[src/rtl/disaster_sensor_conditioner.sv]
// Disaster sensor conditioner.
// Quantizes raw rain, seismic, wind and water-level samples into 2-bit
// severity codes. Each channel has downward hysteresis on thresholds it has
// already crossed, and a persistence filter, so isolated noisy samples never
// reach the committed codes that drive the classifier and the LEDs.

// One conditioning channel: quantizer, persistence filter and code register.
module DisasterChannel #(
  parameter int DW      = 8,
  parameter int T1      = 64,
  parameter int T2      = 128,
  parameter int T3      = 192,
  parameter int HYST    = 8,
  parameter int PERSIST = 3,
  parameter int CW      = $clog2(PERSIST + 1)
) (
  input  logic          clk,
  input  logic          rst_n,
  input  logic          sampleValid_i,
  input  logic [DW-1:0] raw_i,
  output logic [1:0]    code_o,
  output logic          commit_o
);

  // Entry thresholds apply while the committed code is still below a level.
  // Once a level has been reached, its threshold is relaxed by HYST so that
  // a value sitting just under the threshold does not immediately drop it.
  localparam logic [DW-1:0] Thr1Up = DW'(T1);
  localparam logic [DW-1:0] Thr2Up = DW'(T2);
  localparam logic [DW-1:0] Thr3Up = DW'(T3);
  localparam logic [DW-1:0] Thr1Dn = DW'(T1 - HYST);
  localparam logic [DW-1:0] Thr2Dn = DW'(T2 - HYST);
  localparam logic [DW-1:0] Thr3Dn = DW'(T3 - HYST);

  // A candidate commits when it is seen for the PERSIST-th time in a row,
  // i.e. when the counter already holds PERSIST-1 matching samples.
  localparam logic [CW-1:0] CntLast = CW'(PERSIST - 1);

  logic [1:0]    code_q, code_d;
  logic [1:0]    cand_q, cand_d;
  logic [CW-1:0] cnt_q,  cnt_d;

  logic          pass1, pass2, pass3;
  logic [1:0]    quant;

  // Quantize the raw sample against thresholds chosen by the current code.
  // The passes are counted rather than priority-encoded so that any legal
  // threshold/hysteresis combination gives a well-defined level.
  always_comb begin
    pass1 = (code_q >= 2'd1) ? (raw_i >= Thr1Dn) : (raw_i >= Thr1Up);
    pass2 = (code_q >= 2'd2) ? (raw_i >= Thr2Dn) : (raw_i >= Thr2Up);
    pass3 = (code_q >= 2'd3) ? (raw_i >= Thr3Dn) : (raw_i >= Thr3Up);
    quant = {1'b0, pass1} + {1'b0, pass2} + {1'b0, pass3};
  end

  // Persistence filter: a new level must be observed on consecutive valid
  // samples before it replaces the committed code. Idle cycles hold state,
  // so gaps between samples neither advance nor reset the count.
  always_comb begin
    code_d = code_q;
    cand_d = cand_q;
    cnt_d  = cnt_q;
    if (sampleValid_i) begin
      if (quant == code_q) begin
        cand_d = code_q;
        cnt_d  = '0;
      end else if (quant != cand_q) begin
        cand_d = quant;
        if (PERSIST == 1) begin
          code_d = quant;
          cnt_d  = '0;
        end else begin
          cnt_d  = CW'(1);
        end
      end else begin
        if (cnt_q == CntLast) begin
          code_d = quant;
          cnt_d  = '0;
        end else begin
          cnt_d  = cnt_q + CW'(1);
        end
      end
    end
    commit_o = sampleValid_i && (code_d != code_q);
  end

  // Filter state register; reset has priority over any sample on that edge.
  always_ff @(posedge clk) begin
    if (!rst_n) begin
      code_q <= 2'd0;
      cand_q <= 2'd0;
      cnt_q  <= '0;
    end else begin
      code_q <= code_d;
      cand_q <= cand_d;
      cnt_q  <= cnt_d;
    end
  end

  assign code_o = code_q;

endmodule

// Top level: four identical channels plus the shared handshake flags.
module disaster_sensor_conditioner #(
  parameter int DW      = 8,
  parameter int T1      = 64,
  parameter int T2      = 128,
  parameter int T3      = 192,
  parameter int HYST    = 8,
  parameter int PERSIST = 3
) (
  input  logic          clk,
  input  logic          rst_n,
  input  logic          sample_valid,
  input  logic [DW-1:0] rain_raw,
  input  logic [DW-1:0] seis_raw,
  input  logic [DW-1:0] wind_raw,
  input  logic [DW-1:0] level_raw,
  output logic          r1,
  output logic          r0,
  output logic          s1,
  output logic          s0,
  output logic          w1,
  output logic          w0,
  output logic          l1,
  output logic          l0,
  output logic          codes_valid,
  output logic          code_changed
);

  logic [1:0] rainCode, seisCode, windCode, levelCode;
  logic       rainCommit, seisCommit, windCommit, levelCommit;

  logic       codesValid_q;
  logic       codeChanged_q;

  DisasterChannel #(
    .DW(DW), .T1(T1), .T2(T2), .T3(T3), .HYST(HYST), .PERSIST(PERSIST)
  ) uRain (
    .clk           (clk),
    .rst_n         (rst_n),
    .sampleValid_i (sample_valid),
    .raw_i         (rain_raw),
    .code_o        (rainCode),
    .commit_o      (rainCommit)
  );

  DisasterChannel #(
    .DW(DW), .T1(T1), .T2(T2), .T3(T3), .HYST(HYST), .PERSIST(PERSIST)
  ) uSeis (
    .clk           (clk),
    .rst_n         (rst_n),
    .sampleValid_i (sample_valid),
    .raw_i         (seis_raw),
    .code_o        (seisCode),
    .commit_o      (seisCommit)
  );

  DisasterChannel #(
    .DW(DW), .T1(T1), .T2(T2), .T3(T3), .HYST(HYST), .PERSIST(PERSIST)
  ) uWind (
    .clk           (clk),
    .rst_n         (rst_n),
    .sampleValid_i (sample_valid),
    .raw_i         (wind_raw),
    .code_o        (windCode),
    .commit_o      (windCommit)
  );

  DisasterChannel #(
    .DW(DW), .T1(T1), .T2(T2), .T3(T3), .HYST(HYST), .PERSIST(PERSIST)
  ) uLevel (
    .clk           (clk),
    .rst_n         (rst_n),
    .sampleValid_i (sample_valid),
    .raw_i         (level_raw),
    .code_o        (levelCode),
    .commit_o      (levelCommit)
  );

  // Handshake flags land on the same edge as the code update they describe.
  always_ff @(posedge clk) begin
    if (!rst_n) begin
      codesValid_q  <= 1'b0;
      codeChanged_q <= 1'b0;
    end else begin
      codesValid_q  <= sample_valid;
      codeChanged_q <= rainCommit | seisCommit | windCommit | levelCommit;
    end
  end

  assign {r1, r0}     = rainCode;
  assign {s1, s0}     = seisCode;
  assign {w1, w0}     = windCode;
  assign {l1, l0}     = levelCode;
  assign codes_valid  = codesValid_q;
  assign code_changed = codeChanged_q;

endmodule

[config.mk]
export PLATFORM = asap7
export DESIGN_NAME = disaster_sensor_conditioner
export DESIGN_NICKNAME = d
export VERILOG_FILES = /design/src/rtl/disaster_sensor_conditioner.sv
export SDC_FILE = /design/constraint.sdc
export NUM_CORES = 1
export LEC_CHECK = 0
export BUFFER_PORTS_ARGS = -buffer_cell BUFx4_ASAP7_75t_R
export CAP_MARGIN = 30
export CORE_ASPECT_RATIO = 0.7
export CORE_MARGIN = 1
export CORE_UTILIZATION = 30
export CORNER = BC
export DETAILED_ROUTE_END_ITERATION = 8
export REMOVE_ABC_BUFFERS = 1
export SLEW_MARGIN = 20
export SYNTH_ARGS = -nofsm -noshare
export SYNTH_HDL_FRONTEND = slang
export SYNTH_HIERARCHICAL = 1
export SYNTH_MINIMUM_KEEP_SIZE = 0
export SYNTH_SLANG_ARGS = --single-unit
[constraint.sdc]
# times in ps, capacitances in fF
create_clock -name clk -period 198 [get_ports clk]
set_input_delay 29.7 -clock clk [delete_from_list [all_inputs] [get_ports clk]]
set_output_delay 29.7 -clock clk [all_outputs]
set_load 2 [all_outputs]
==> results of run 1 <==
worst max-delay path by stage:
stage	slack, ps	to	startpoint
5_1_grt	3	code_changed$_SDFF_PN0_	uLevel/code_o[0]$_SDFF_PN0_
4_1_cts	5	code_changed$_SDFF_PN0_	uLevel/code_o[0]$_SDFF_PN0_
3_3_place_gp	3	code_changed$_SDFF_PN0_	uLevel/code_o[0]$_SDFF_PN0_
2_1_floorplan	3	uLevel/cnt_q[1]$_SDFFE_PN0P_	uLevel/code_o[1]$_SDFF_PN0_
6_report	8	code_changed$_SDFF_PN0_	uLevel/code_o[0]$_SDFF_PN0_
3_5_place_dp	2	code_changed$_SDFF_PN0_	uLevel/code_o[0]$_SDFF_PN0_
metrics by stage:
step | instance area, um^2 | total power [W]
floorplan | 30.81 | 0.0003118
global placement | 38.45 | 0.0003654
detailed placement | 38.45 | 0.0003666
CTS | 38.87 | 0.0004728
global route | 38.96 | 0.0004830
finish | 38.96 | 0.0004681
state kept, by name, indices dropped and copies added, names as in the netlist:
name and count:
uRain/cand_q 2, uWind/cnt_q 2, uLevel/code_o 2, uSeis/cnt_q 2
codes_valid 1, uLevel/cand_q 2, uSeis/code_o 2, uLevel/cnt_q 2
uRain/code_o 2, uSeis/cand_q 2, uRain/cnt_q 2, uWind/cand_q 2
uWind/code_o 2, code_changed 1
timing repair:
item | in CTS | in global routing
setup buffers | 0 | 1
setup endpoints to repair | 0 | 1
gates resized for setup | 0 | 0
cell usage in the layout (no fill, tap or decap), types with 8 or more instances in the layout:
cell and instances:
AND2x2 13, AND3x1 12, AND4x1 8, AO21x1 12, BUFx3 28, BUFx4 35
DFFHQNx1 26, INVx1 30, NAND2x1 16, NOR2x1 20, OA21x2 16, OA31x2 8
OAI21x1 8, OR2x2 8, OR3x1 8, XNOR2x1 8
worst max-delay path, delay by kind of cell, from the launching register on:
family / cells / cell delay [ps]
AOI/OAI and AO/OA: 2 / 45
and+or+nand+nor: 4 / 74
xor gates and xnor gates: 1 / 16
DFF: 1 / 47
layout make-up:
type                            instances  share of cell area (%)
Multi-Input combinational cell        183                   54.15
Sequential cell                        26                   19.46
Timing Repair Buffer                   61                   15.04
Inverter                               38                   5.464
Tap cell                               64                   4.790
Clock buffer                            4                   1.085
metal layers:
metal  vias up  track usage, %  part of all wire, %
M5           0           1.164                  4.6
M7           -               0                    0
M3          87           8.646                   47
M6           0               0                    0
M1         992               -                    -
M4          28           1.455                  4.6
M2        1272           10.01                   43
power breakdown:
group / total, W / switching (W) / leakage, nW / internal [W]
Combinational: 0.000140 / 0.0000711 / 21.5 / 0.0000693
Sequential: 0.000218 / 0.0000106 / 4.24 / 0.000208
Clock: 0.000110 / 0.0000607 / 0.315 / 0.0000489
cell usage after synthesis, types with 12 or more instances:
master,number
INVx1,30
DFFHQNx1,26
NOR2x1,20
NAND2x1,16
OA21x2,16
AND2x2,13
AND3x1,12
AO21x1,12
logic make-up (layout without fill, tap and decap cells):
logic type	after synthesis	count (layout)	share of synthesized area (%)
AO/OA/AOI/OAI	68	68	26.64
XOR/XNOR	12	12	6.258
adder cells (fa/ha/maj)	4	4	1.609
buffers and inverters	54	103	12.07
flip-flops	26	26	23.25
AND/OR/NAND/NOR	99	99	30.17
==> flow_metrics.env, run 1 <==
export IMPL_status="complete, no violations"
export IMPL_fin_crit_sh_pct=96.09
export IMPL_drt_first_pass_iters=4
export IMPL_static_leakage_power_nw=26.10
export IMPL_drv_slew=0
export IMPL_peakVddDrop_uv=3836
export IMPL_whs_ps=21.51
export IMPL_slowest_stage="DFFHQNx1"
export IMPL_cts_inserted_buffers=3
export IMPL_clk_insertion_delay_late_ps=42
export IMPL_p_per_area_mw_per_mm2=12020
export IMPL_area_growth_synth_to_final_pct=19.45
export IMPL_yosys_top_cells_area="DFFHQNx1 23%, NOR2x1 5.4%, OA31x2 5.4%"
export IMPL_drt_total_wl_um=540
export IMPL_path_cells="OR2x2 > OA31x2 > XNOR2x1 > OAI22x1 > AND3x1 > OR4x1 > AND2x4"
export IMPL_synth_area_leader_cell="DFFHQNx1"
export IMPL_grt_start_max_net_pins=39
export IMPL_relSlewSlack_pct=81.85
export IMPL_syn_cell_area_um2=32.62
export IMPL_multi_input_area_um2=21.10
export IMPL_reg2reg_depth=7
export IMPL_dp_cells=371
export IMPL_grt_overflow_total=0
export IMPL_end_kind="flop"
export IMPL_grt_pass1_wl_um=930
export IMPL_final_nets=348
export IMPL_core_area_um2=107.3
export IMPL_rows=32
export IMPL_r2r_end="code_changed$_SDFF_PN0_"
export IMPL_crit_path_max_incr_delay_ps=47
export IMPL_cp_required_ps=232
export IMPL_routed_via_density=6.327
export IMPL_diodes=0
export IMPL_seqCellArea_um2=7.582
export IMPL_crit_path_start_kind="flop"
export IMPL_clk_pin_slew_ps=20
export IMPL_pre_cts_slack_ps=2.398
export IMPL_fillerInstances=517
export IMPL_gp_congestion=0.5099
export IMPL_grt_util_all_layers_pct=4.375
export IMPL_wl_m3_um=255
export IMPL_drive_gt1_share_pct=43.27
export IMPL_vias=2379
export IMPL_final_core_util_pct=36.30
export IMPL_ys_ff_latch=26
export IMPL_path_max_fanout=8
export IMPL_wirelength_m2_um=233
export IMPL_final_cells=376
export IMPL_die_w_um=14.46
export IMPL_rrSetupSlack_ps=8
export IMPL_hold_buffers=0
export IMPL_whs_path_depth=2
export IMPL_cts_root_buf="BUFx4"
export IMPL_start_util_pct=30.39
export IMPL_ys_async_sr_fraction_pct=0
export IMPL_wl_m4_um=25
export IMPL_synth_distinct_cells=31
export IMPL_syn_inst=263
export IMPL_ios=45
export IMPL_cts_sinks=26
export IMPL_rsz0062_at_grt="false"
export IMPL_clockBufferDepth=2
export IMPL_ys_warn_count=36
export IMPL_finalCriticalPeriod_ps=190.3
export IMPL_synth_ff_type="DFFHQNx1"
export IMPL_tns_ps=0
export IMPL_max_freq_mhz=5256
export IMPL_port_buffers=32
export IMPL_ys_seq_area_share_pct=23.25
export IMPL_synth_top_cell_area_share_pct=23.25
export IMPL_setup_viol_count_final=0
export IMPL_grt_pass1_vias=2292
export IMPL_worst_slack_ps=7.742
export IMPL_cap_violations=0
export IMPL_drc=0
export IMPL_skew_ps=1.866
export IMPL_ant_nets=0
export IMPL_die_h_um=10.72
export IMPL_hold_start="rst_n"
export IMPL_dpl_hpwl_um=433.1
export IMPL_drt_initial_drc_count=79
export IMPL_critical_path_arrival_ps=224
export IMPL_worstMarginPinSlew_ps=58.09
export IMPL_reg2reg_from="uLevel/code_o[0]$_SDFF_PN0_"
export IMPL_avgSynthCellArea_um2=0.1240
export IMPL_hold_end="uLevel/cnt_q[1]$_SDFFE_PN0P_"
export IMPL_cts_max_level=1
export IMPL_die_area_um2=155.1
export IMPL_cts_tree="done"
export IMPL_wl_per_cell_um=1.436
export IMPL_crit_type="reg -> reg"
export IMPL_final_hold_violation_count=0
export IMPL_hp_class="in -> reg"
Note: power is estimated with default switching activity, not from simulation.
==> inputs of run 2 (changes only) <==
- ABC_AREA: not set -> 1
==> run 2 against run 1 <==
  * Clock skew grew 0.79 ps
  * Clock power is 5% lower
  * Routed wire length rose by 13%
  * Largest cell class unchanged
  * Sequential power hardly changed
  * Sequential share of layout area shrank 2.7 points
  * Setup slack got worse by 4.3 ps
  * Critical endpoint is now uLevel/code_o[0]$_SDFF_PN0_
  * Total power grew 15%
  * Hold slack lost 5.7 ps
  * Cell count is 25% higher
  * Synthesized area up 9.4%
==> flow_metrics.env, run 2 <==
export IMPL_status="complete, no violations"
export IMPL_ios=45
export IMPL_hold_end="uRain/cand_q[0]$_SDFFE_PN0P_"
export IMPL_grt_util_all_layers_pct=4.775
export IMPL_max_freq_mhz=5141
export IMPL_final_hold_violation_count=0
export IMPL_end_kind="flop"
export IMPL_p_switching_w=0.0001968
export IMPL_synth_most_common_cell="INVx1"
export IMPL_cts_sinks=26
export IMPL_worst_path_buf_inv=1
export IMPL_dpl_hpwl_um=526.2
export IMPL_clk_pin_slew_ps=22
export IMPL_combPwrFrac_pct=40.8
export IMPL_grt_overflow_total=0
export IMPL_synth_ff_type="DFFHQNx1"
export IMPL_diodes=0
export IMPL_relSlewSlack_pct=85.18
export IMPL_cp_common_cell="AOI21x1"
export IMPL_routed_via_density=5.822
export IMPL_rsz0062_at_grt="true"
export IMPL_drt_initial_drc_count=37
export IMPL_r2r_end="uLevel/code_o[0]$_SDFF_PN0_"
export IMPL_cp_required_ps=231
export IMPL_pwr_share_clk_pct=19.4
export IMPL_skew_ps=2.655
export IMPL_clk_insertion_delay_late_ps=42
export IMPL_most_common_layout_cells="59 x INVx1, 49 x AOI21x1, 49 x BUFx3, 36 x OAI21x1, 35 x BUFx4"
export IMPL_crit_type="reg -> reg"
export IMPL_slowest_stage="DFFHQNx2"
export IMPL_final_core_util_pct=39.56
export IMPL_hold_start="rst_n"
export IMPL_crit_path_max_incr_delay_ps=55
export IMPL_switching_share_pct=36.46
export IMPL_static_leakage_power_nw=28.75
export IMPL_die_area_um2=167.2
export IMPL_cts_max_level=1
export IMPL_ys_ff_latch=26
export IMPL_grt_pass1_wl_um=1090
export IMPL_clockBufferDepth=2
export IMPL_critPathTopFamily="compound AO/OA/AOI/OAI gates"
export IMPL_mostFrequentLayoutCell="INVx1"
export IMPL_synth_area_leader_cell="DFFHQNx1"
export IMPL_ys_seq_area_share_pct=21.25
export IMPL_seqCellArea_um2=7.640
export IMPL_grt_pass1_vias=2686
export IMPL_yosys_top_cells_area="DFFHQNx1 21%, AOI21x1 16%, OAI21x1 12%"
export IMPL_rrSetupSlack_ps=3
export IMPL_whs_ps=15.82
export IMPL_crit_path_start_kind="flop"
export IMPL_fillerInstances=582
export IMPL_peakVddDrop_uv=4057
export IMPL_whs_path_depth=3
export IMPL_die_h_um=11.12
export IMPL_syn_inst=321
export IMPL_core_area_um2=115.5
export IMPL_multi_input_area_um2=24.35
export IMPL_synth_common_cells="59 x INVx1, 49 x AOI21x1, 36 x NAND2x1, 36 x OAI21x1, 34 x NOR2x1"
export IMPL_drv_slew=0
export IMPL_avgSynthCellArea_um2=0.1111
export IMPL_critical_path_arrival_ps=228
export IMPL_port_buffers=32
export IMPL_cts_inserted_buffers=3
export IMPL_final_nets=441
export IMPL_ys_async_sr_fraction_pct=0
export IMPL_cap_violations=0
export IMPL_gp_congestion=0.5362
export IMPL_path_cells="AND2x2 > OAI21x1 > NAND2x2 > NAND3x1 > AOI21x1 > BUFx3 > AO21x1 > AOI21x1"
export IMPL_setup_viol_count_final=0
export IMPL_drive_gt1_share_pct=33.58
export IMPL_die_w_um=15.03
export IMPL_fin_crit_sh_pct=98.24
export IMPL_p_int_w=0.0003430
export IMPL_vias=2742
export IMPL_start_util_pct=30.90
export IMPL_area_growth_synth_to_final_pct=28.04
export IMPL_drt_total_wl_um=610
export IMPL_cts_tree="done"
export IMPL_worstMarginPinSlew_ps=47.41
export IMPL_ys_warn_count=36
export IMPL_path_max_fanout=6
export IMPL_drc=0
export IMPL_syn_cell_area_um2=35.68
export IMPL_p_seq_share_pct=39.8
export IMPL_rows=33
export IMPL_ant_nets=0
export IMPL_synth_distinct_cells=16
export IMPL_finalCriticalPeriod_ps=194.5
export IMPL_hp_class="in -> reg"
export IMPL_drt_first_pass_iters=2
export IMPL_cts_root_buf="BUFx4"
export IMPL_wl_per_cell_um=1.295
export IMPL_p_per_area_mw_per_mm2=11820
export IMPL_reg2reg_depth=8
export IMPL_synth_top_cell_area_share_pct=21.25
export IMPL_reg2reg_from="uLevel/code_o[1]$_SDFF_PN0_"
export IMPL_grt_start_max_net_pins=18
==> run 2: cell types whose count changed in the layout (fill, tap and decap cells not counted), sizes merged, moves of 12 or more <==
cell / delta
AOI21: +49
INV: +34
OAI21: +28
NOR2: +26
NAND2: +24
BUF: +22
OA21: -16
NAND3: +12
XNOR2: -12
==> run 2: layout make-up <==
cell class	instances	area share [%]
Sequential cell	26	16.73
Clock buffer	3	0.6703
Inverter	71	7.437
Tap cell	66	4.213
Clock inverter	1	0.1596
Timing Repair Buffer	84	17.49
Multi-Input combinational cell	220	53.30
==> run 2: worst max-delay path by stage <==
stage	from	to	slack, ps	depth (start not counted)
2_1_floorplan	uRain/code_o[0]$_SDFF_PN0_	code_changed$_SDFF_PN0_	-3	10
3_3_place_gp	uSeis/code_o[1]$_SDFF_PN0_	code_changed$_SDFF_PN0_	-3	9
3_5_place_dp	wind_raw[6]	uWind/cand_q[0]$_SDFFE_PN0P_	-4	11
4_1_cts	uSeis/code_o[1]$_SDFF_PN0_	code_changed$_SDFF_PN0_	0.3	9
5_1_grt	uRain/code_o[1]$_SDFF_PN0_	uRain/cand_q[0]$_SDFFE_PN0P_	-5	9
6_report	uLevel/code_o[1]$_SDFF_PN0_	uLevel/code_o[0]$_SDFF_PN0_	3	8
==> run 2: cell families after synthesis <==
logic type             Yosys count  synth area share [%]
AO/OA/AOI/OAI                   93                 29.75
XOR/XNOR                         4                 1.798
buffers and inverters           75                 11.16
flip-flops                      26                 21.25
AND/OR/NAND/NOR                123                 36.04
==> run 2: power by group through the flow <==
stage                     combinational, W  sequential (W)  clock (W)
after global placement            0.000213        0.000223          0
after CTS                         0.000215        0.000215   0.000108
after global routing              0.000231        0.000215   0.000113
after detailed placement          0.000215        0.000223          0
after floorplan                   0.000140        0.000222          0
final                             0.000220        0.000215   0.000105
==> run 2: layer usage <==
| layer | global-route usage [%] | vias to the layer above | share of wire [%] | wire (um) |
|---|---|---|---|---|
| M1 | - | 1176 | - | - |
| M2 | 10.85 | 1453 | 43 | 263 |
| M3 | 9.660 | 88 | 48 | 294 |
| M4 | 1.504 | 25 | 5.1 | 31 |
| M5 | 1.055 | 0 | 3.4 | 21 |
| M6 | 0 | 0 | 0 | 0 |
| M7 | 0 | - | 0 | 0 |
==> run 2: worst register-to-register path, stage delays in order, from the launching register on <==
cell and delay [ps]:
DFFHQNx2 55, AND2x2 24, OAI21x1 13, NAND2x2 12, NAND3x1 15, AOI21x1 22
BUFx3 21, AO21x1 16, AOI21x1 8
==> run 2: metrics by stage <==
step / setup WS, ps / TNS (ps) / std cells / power [W] / instance area, um^2
finish: 3.491 / 0 / 471 / 0.0005399 / 45.68
global route: -4.780 / -38.96 / 471 / 0.0005594 / 45.68
CTS: 0.3281 / 0 / 465 / 0.0005385 / 44.89
detailed placement: -4.083 / -22.78 / 461 / 0.0004375 / 44.48
global placement: -3.301 / -14.81 / 461 / 0.0004353 / 44.48
floorplan: -3.453 / -6.472 / 317 / 0.0003621 / 35.09
==> run 2: what timing repair did <==
item                                   4_1_cts  5_1_grt
pin swaps                                    0       17
setup endpoints to repair                    3       22
setup buffers                                0        6
hold buffers                                 0        0
gates resized for setup                      2        6
endpoints found under the hold margin        0        0
==> inputs of run 3 (changes only) <==
- REMOVE_ABC_BUFFERS: 1 -> not set
==> run 3 against run 2 <==
  * Core utilization hardly changed
  * Non-clock buffer count fell by 1
  * Sequential cell count unchanged
  * Largest power group unchanged
  * Maximum frequency down 2.5%
  * Cell count fell by 0.21%
  * Critical endpoint is now code_changed$_SDFF_PN0_
  * Clock-buffer cell count is the same
  * Combinational power about the same
  * Sequential power is essentially flat
  * The run now ends with setup timing unresolved
  * Global-route usage is essentially flat
  * Setup slack lost 5.0 ps
==> flow_metrics.env, run 3 (synthesized netlist as in run 2, its figures left out) <==
export IMPL_status="finished with violations"
export IMPL_violations="setup timing"
export IMPL_design_area_um2=45.65
export IMPL_routed_via_density=5.566
export IMPL_grt_pass1_vias=2581
export IMPL_start_util_pct=30.90
export IMPL_whs_path_depth=3
export IMPL_grt_pass1_wl_um=1090
export IMPL_grt_overflow_total=0
export IMPL_dp_cells=461
export IMPL_clk_insertion_delay_late_ps=41
export IMPL_die_w_um=15.03
export IMPL_rows=33
export IMPL_grt_start_max_net_pins=18
export IMPL_hold_buffers=0
export IMPL_ant_nets=0
export IMPL_ios=45
export IMPL_p_per_area_mw_per_mm2=11720
export IMPL_slowest_stage="DFFHQNx2"
export IMPL_worst_path_stages=9
export IMPL_end_kind="flop"
export IMPL_finalPower_w=0.0005352
export IMPL_path_cells="AND2x2 > OAI21x1 > NAND2x2 > NAND2x1 > NOR2x1 > OAI21x1 > AND3x1 > NOR2x1 > AOI21x1"
export IMPL_final_cells=470
export IMPL_cts_inserted_buffers=3
export IMPL_die_h_um=11.12
export IMPL_fin_crit_sh_pct=100.7
export IMPL_skew_ps=3.081
export IMPL_peakVddDrop_uv=3507
export IMPL_wl_per_cell_um=1.281
export IMPL_drc=0
export IMPL_clk_pin_slew_ps=22
export IMPL_core_area_um2=115.5
export IMPL_critPathTopFamily="simple AND/OR/NAND/NOR gates"
export IMPL_syn_nets=356
export IMPL_hold_end="uRain/cand_q[0]$_SDFFE_PN0P_"
export IMPL_dpl_cell_area_um2=44.60
export IMPL_final_nets=440
export IMPL_grt_util_all_layers_pct=4.754
export IMPL_cp_required_ps=230
export IMPL_worst_path_buf_inv=0
export IMPL_diodes=0
export IMPL_cts_tree="done"
export IMPL_relSlewSlack_pct=84.42
export IMPL_crit_path_start_kind="flop"
export IMPL_worst_slack_ps=-1.484
export IMPL_pre_cts_slack_ps=-4.290
export IMPL_critical_path_arrival_ps=232
export IMPL_tns_ps=-1.484
export IMPL_vias=2616
export IMPL_hp_class="in -> reg"
export IMPL_drv_slew=0
export IMPL_rrSetupSlack_ps=-1
export IMPL_startpoint="uLevel/code_o[1]$_SDFF_PN0_"
export IMPL_drive_gt1_share_pct=33.66
export IMPL_port_buffers=32
export IMPL_most_common_layout_cells="59 x INVx1, 49 x AOI21x1, 48 x BUFx3, 36 x OAI21x1, 35 x BUFx4"
export IMPL_hold_start="rst_n"
export IMPL_r2r_end="code_changed$_SDFF_PN0_"
export IMPL_crit_path_max_incr_delay_ps=55
export IMPL_die_area_um2=167.2
export IMPL_area_growth_synth_to_final_pct=27.95
export IMPL_dpl_hpwl_um=532.6
export IMPL_finalCriticalPeriod_ps=199.5
export IMPL_rsz0062_at_grt="true"
export IMPL_clockBufferDepth=2
export IMPL_mostFrequentLayoutCell="INVx1"
export IMPL_cts_max_level=1
export IMPL_reg2reg_depth=9
export IMPL_max_freq_mhz=5013
export IMPL_crit_type="reg -> reg"
export IMPL_setup_viol_count_final=1
export IMPL_static_leakage_power_nw=28.79
export IMPL_cap_violations=0
export IMPL_cts_root_buf="BUFx4"
export IMPL_final_hold_violation_count=0
export IMPL_reg2reg_from="uLevel/code_o[1]$_SDFF_PN0_"
export IMPL_cts_sinks=26
export IMPL_drt_total_wl_um=602
export IMPL_drt_first_pass_iters=2
export IMPL_drt_initial_drc_count=52
export IMPL_path_max_fanout=5
export IMPL_gp_congestion=0.5265
export IMPL_worstMarginPinSlew_ps=49.86
==> run 3: worst max path at each step <==
stage,slack [ps],end
floorplan,0.01,code_changed$_SDFF_PN0_
global placement,-4,code_changed$_SDFF_PN0_
detailed placement,-4,code_changed$_SDFF_PN0_
CTS,0.3,code_changed$_SDFF_PN0_
global route,-7,uLevel/cnt_q[0]$_SDFFE_PN0P_
finish,-1,code_changed$_SDFF_PN0_
==> run 3: routing by layer <==
layer | vias up | track usage (%) | wire, um
M6 | 0 | 0 | 0
M5 | 0 | 0.6281 | 15
M1 | 1174 | - | -
M3 | 58 | 9.028 | 278
M2 | 1363 | 11.85 | 283
M7 | - | 0 | 0
M4 | 21 | 1.481 | 25
==> run 3: power breakdown <==
group | internal, W | switching, W
Sequential | 0.000210 | 0.00000532
Combinational | 0.0000910 | 0.000126
Clock | 0.0000395 | 0.0000643
Total | 0.000340 | 0.000195
==> run 3: metrics by stage <==
stage               util [%]  hold slack, ps
finish                 39.53           14.33
global route           39.53           14.42
CTS                    39.18           15.19
detailed placement     38.62           49.95
global placement       38.62           49.77
floorplan                  -           29.13
==> run 3: final cells by class <==
type,count,area [um^2]
Clock inverter,1,0.07290
Fill cell,574,69.82
Timing Repair Buffer,83,7.902
Sequential cell,26,7.640
Tap cell,66,1.925
Clock buffer,3,0.3062
Multi-Input combinational cell,220,24.41
Inverter,71,3.397
==> run 3: tightest hold or removal path, stage by stage <==
cell,delay (ps)
BUFx4,23
OAI21x1,9
NOR2x2,6
==> run 3: repair_timing <==
item                       4_1_cts  5_1_grt
cloned                           0        0
pin swaps                        2       27
resized for setup                3        1
setup buffers                    1        4
setup endpoints to repair        2       18
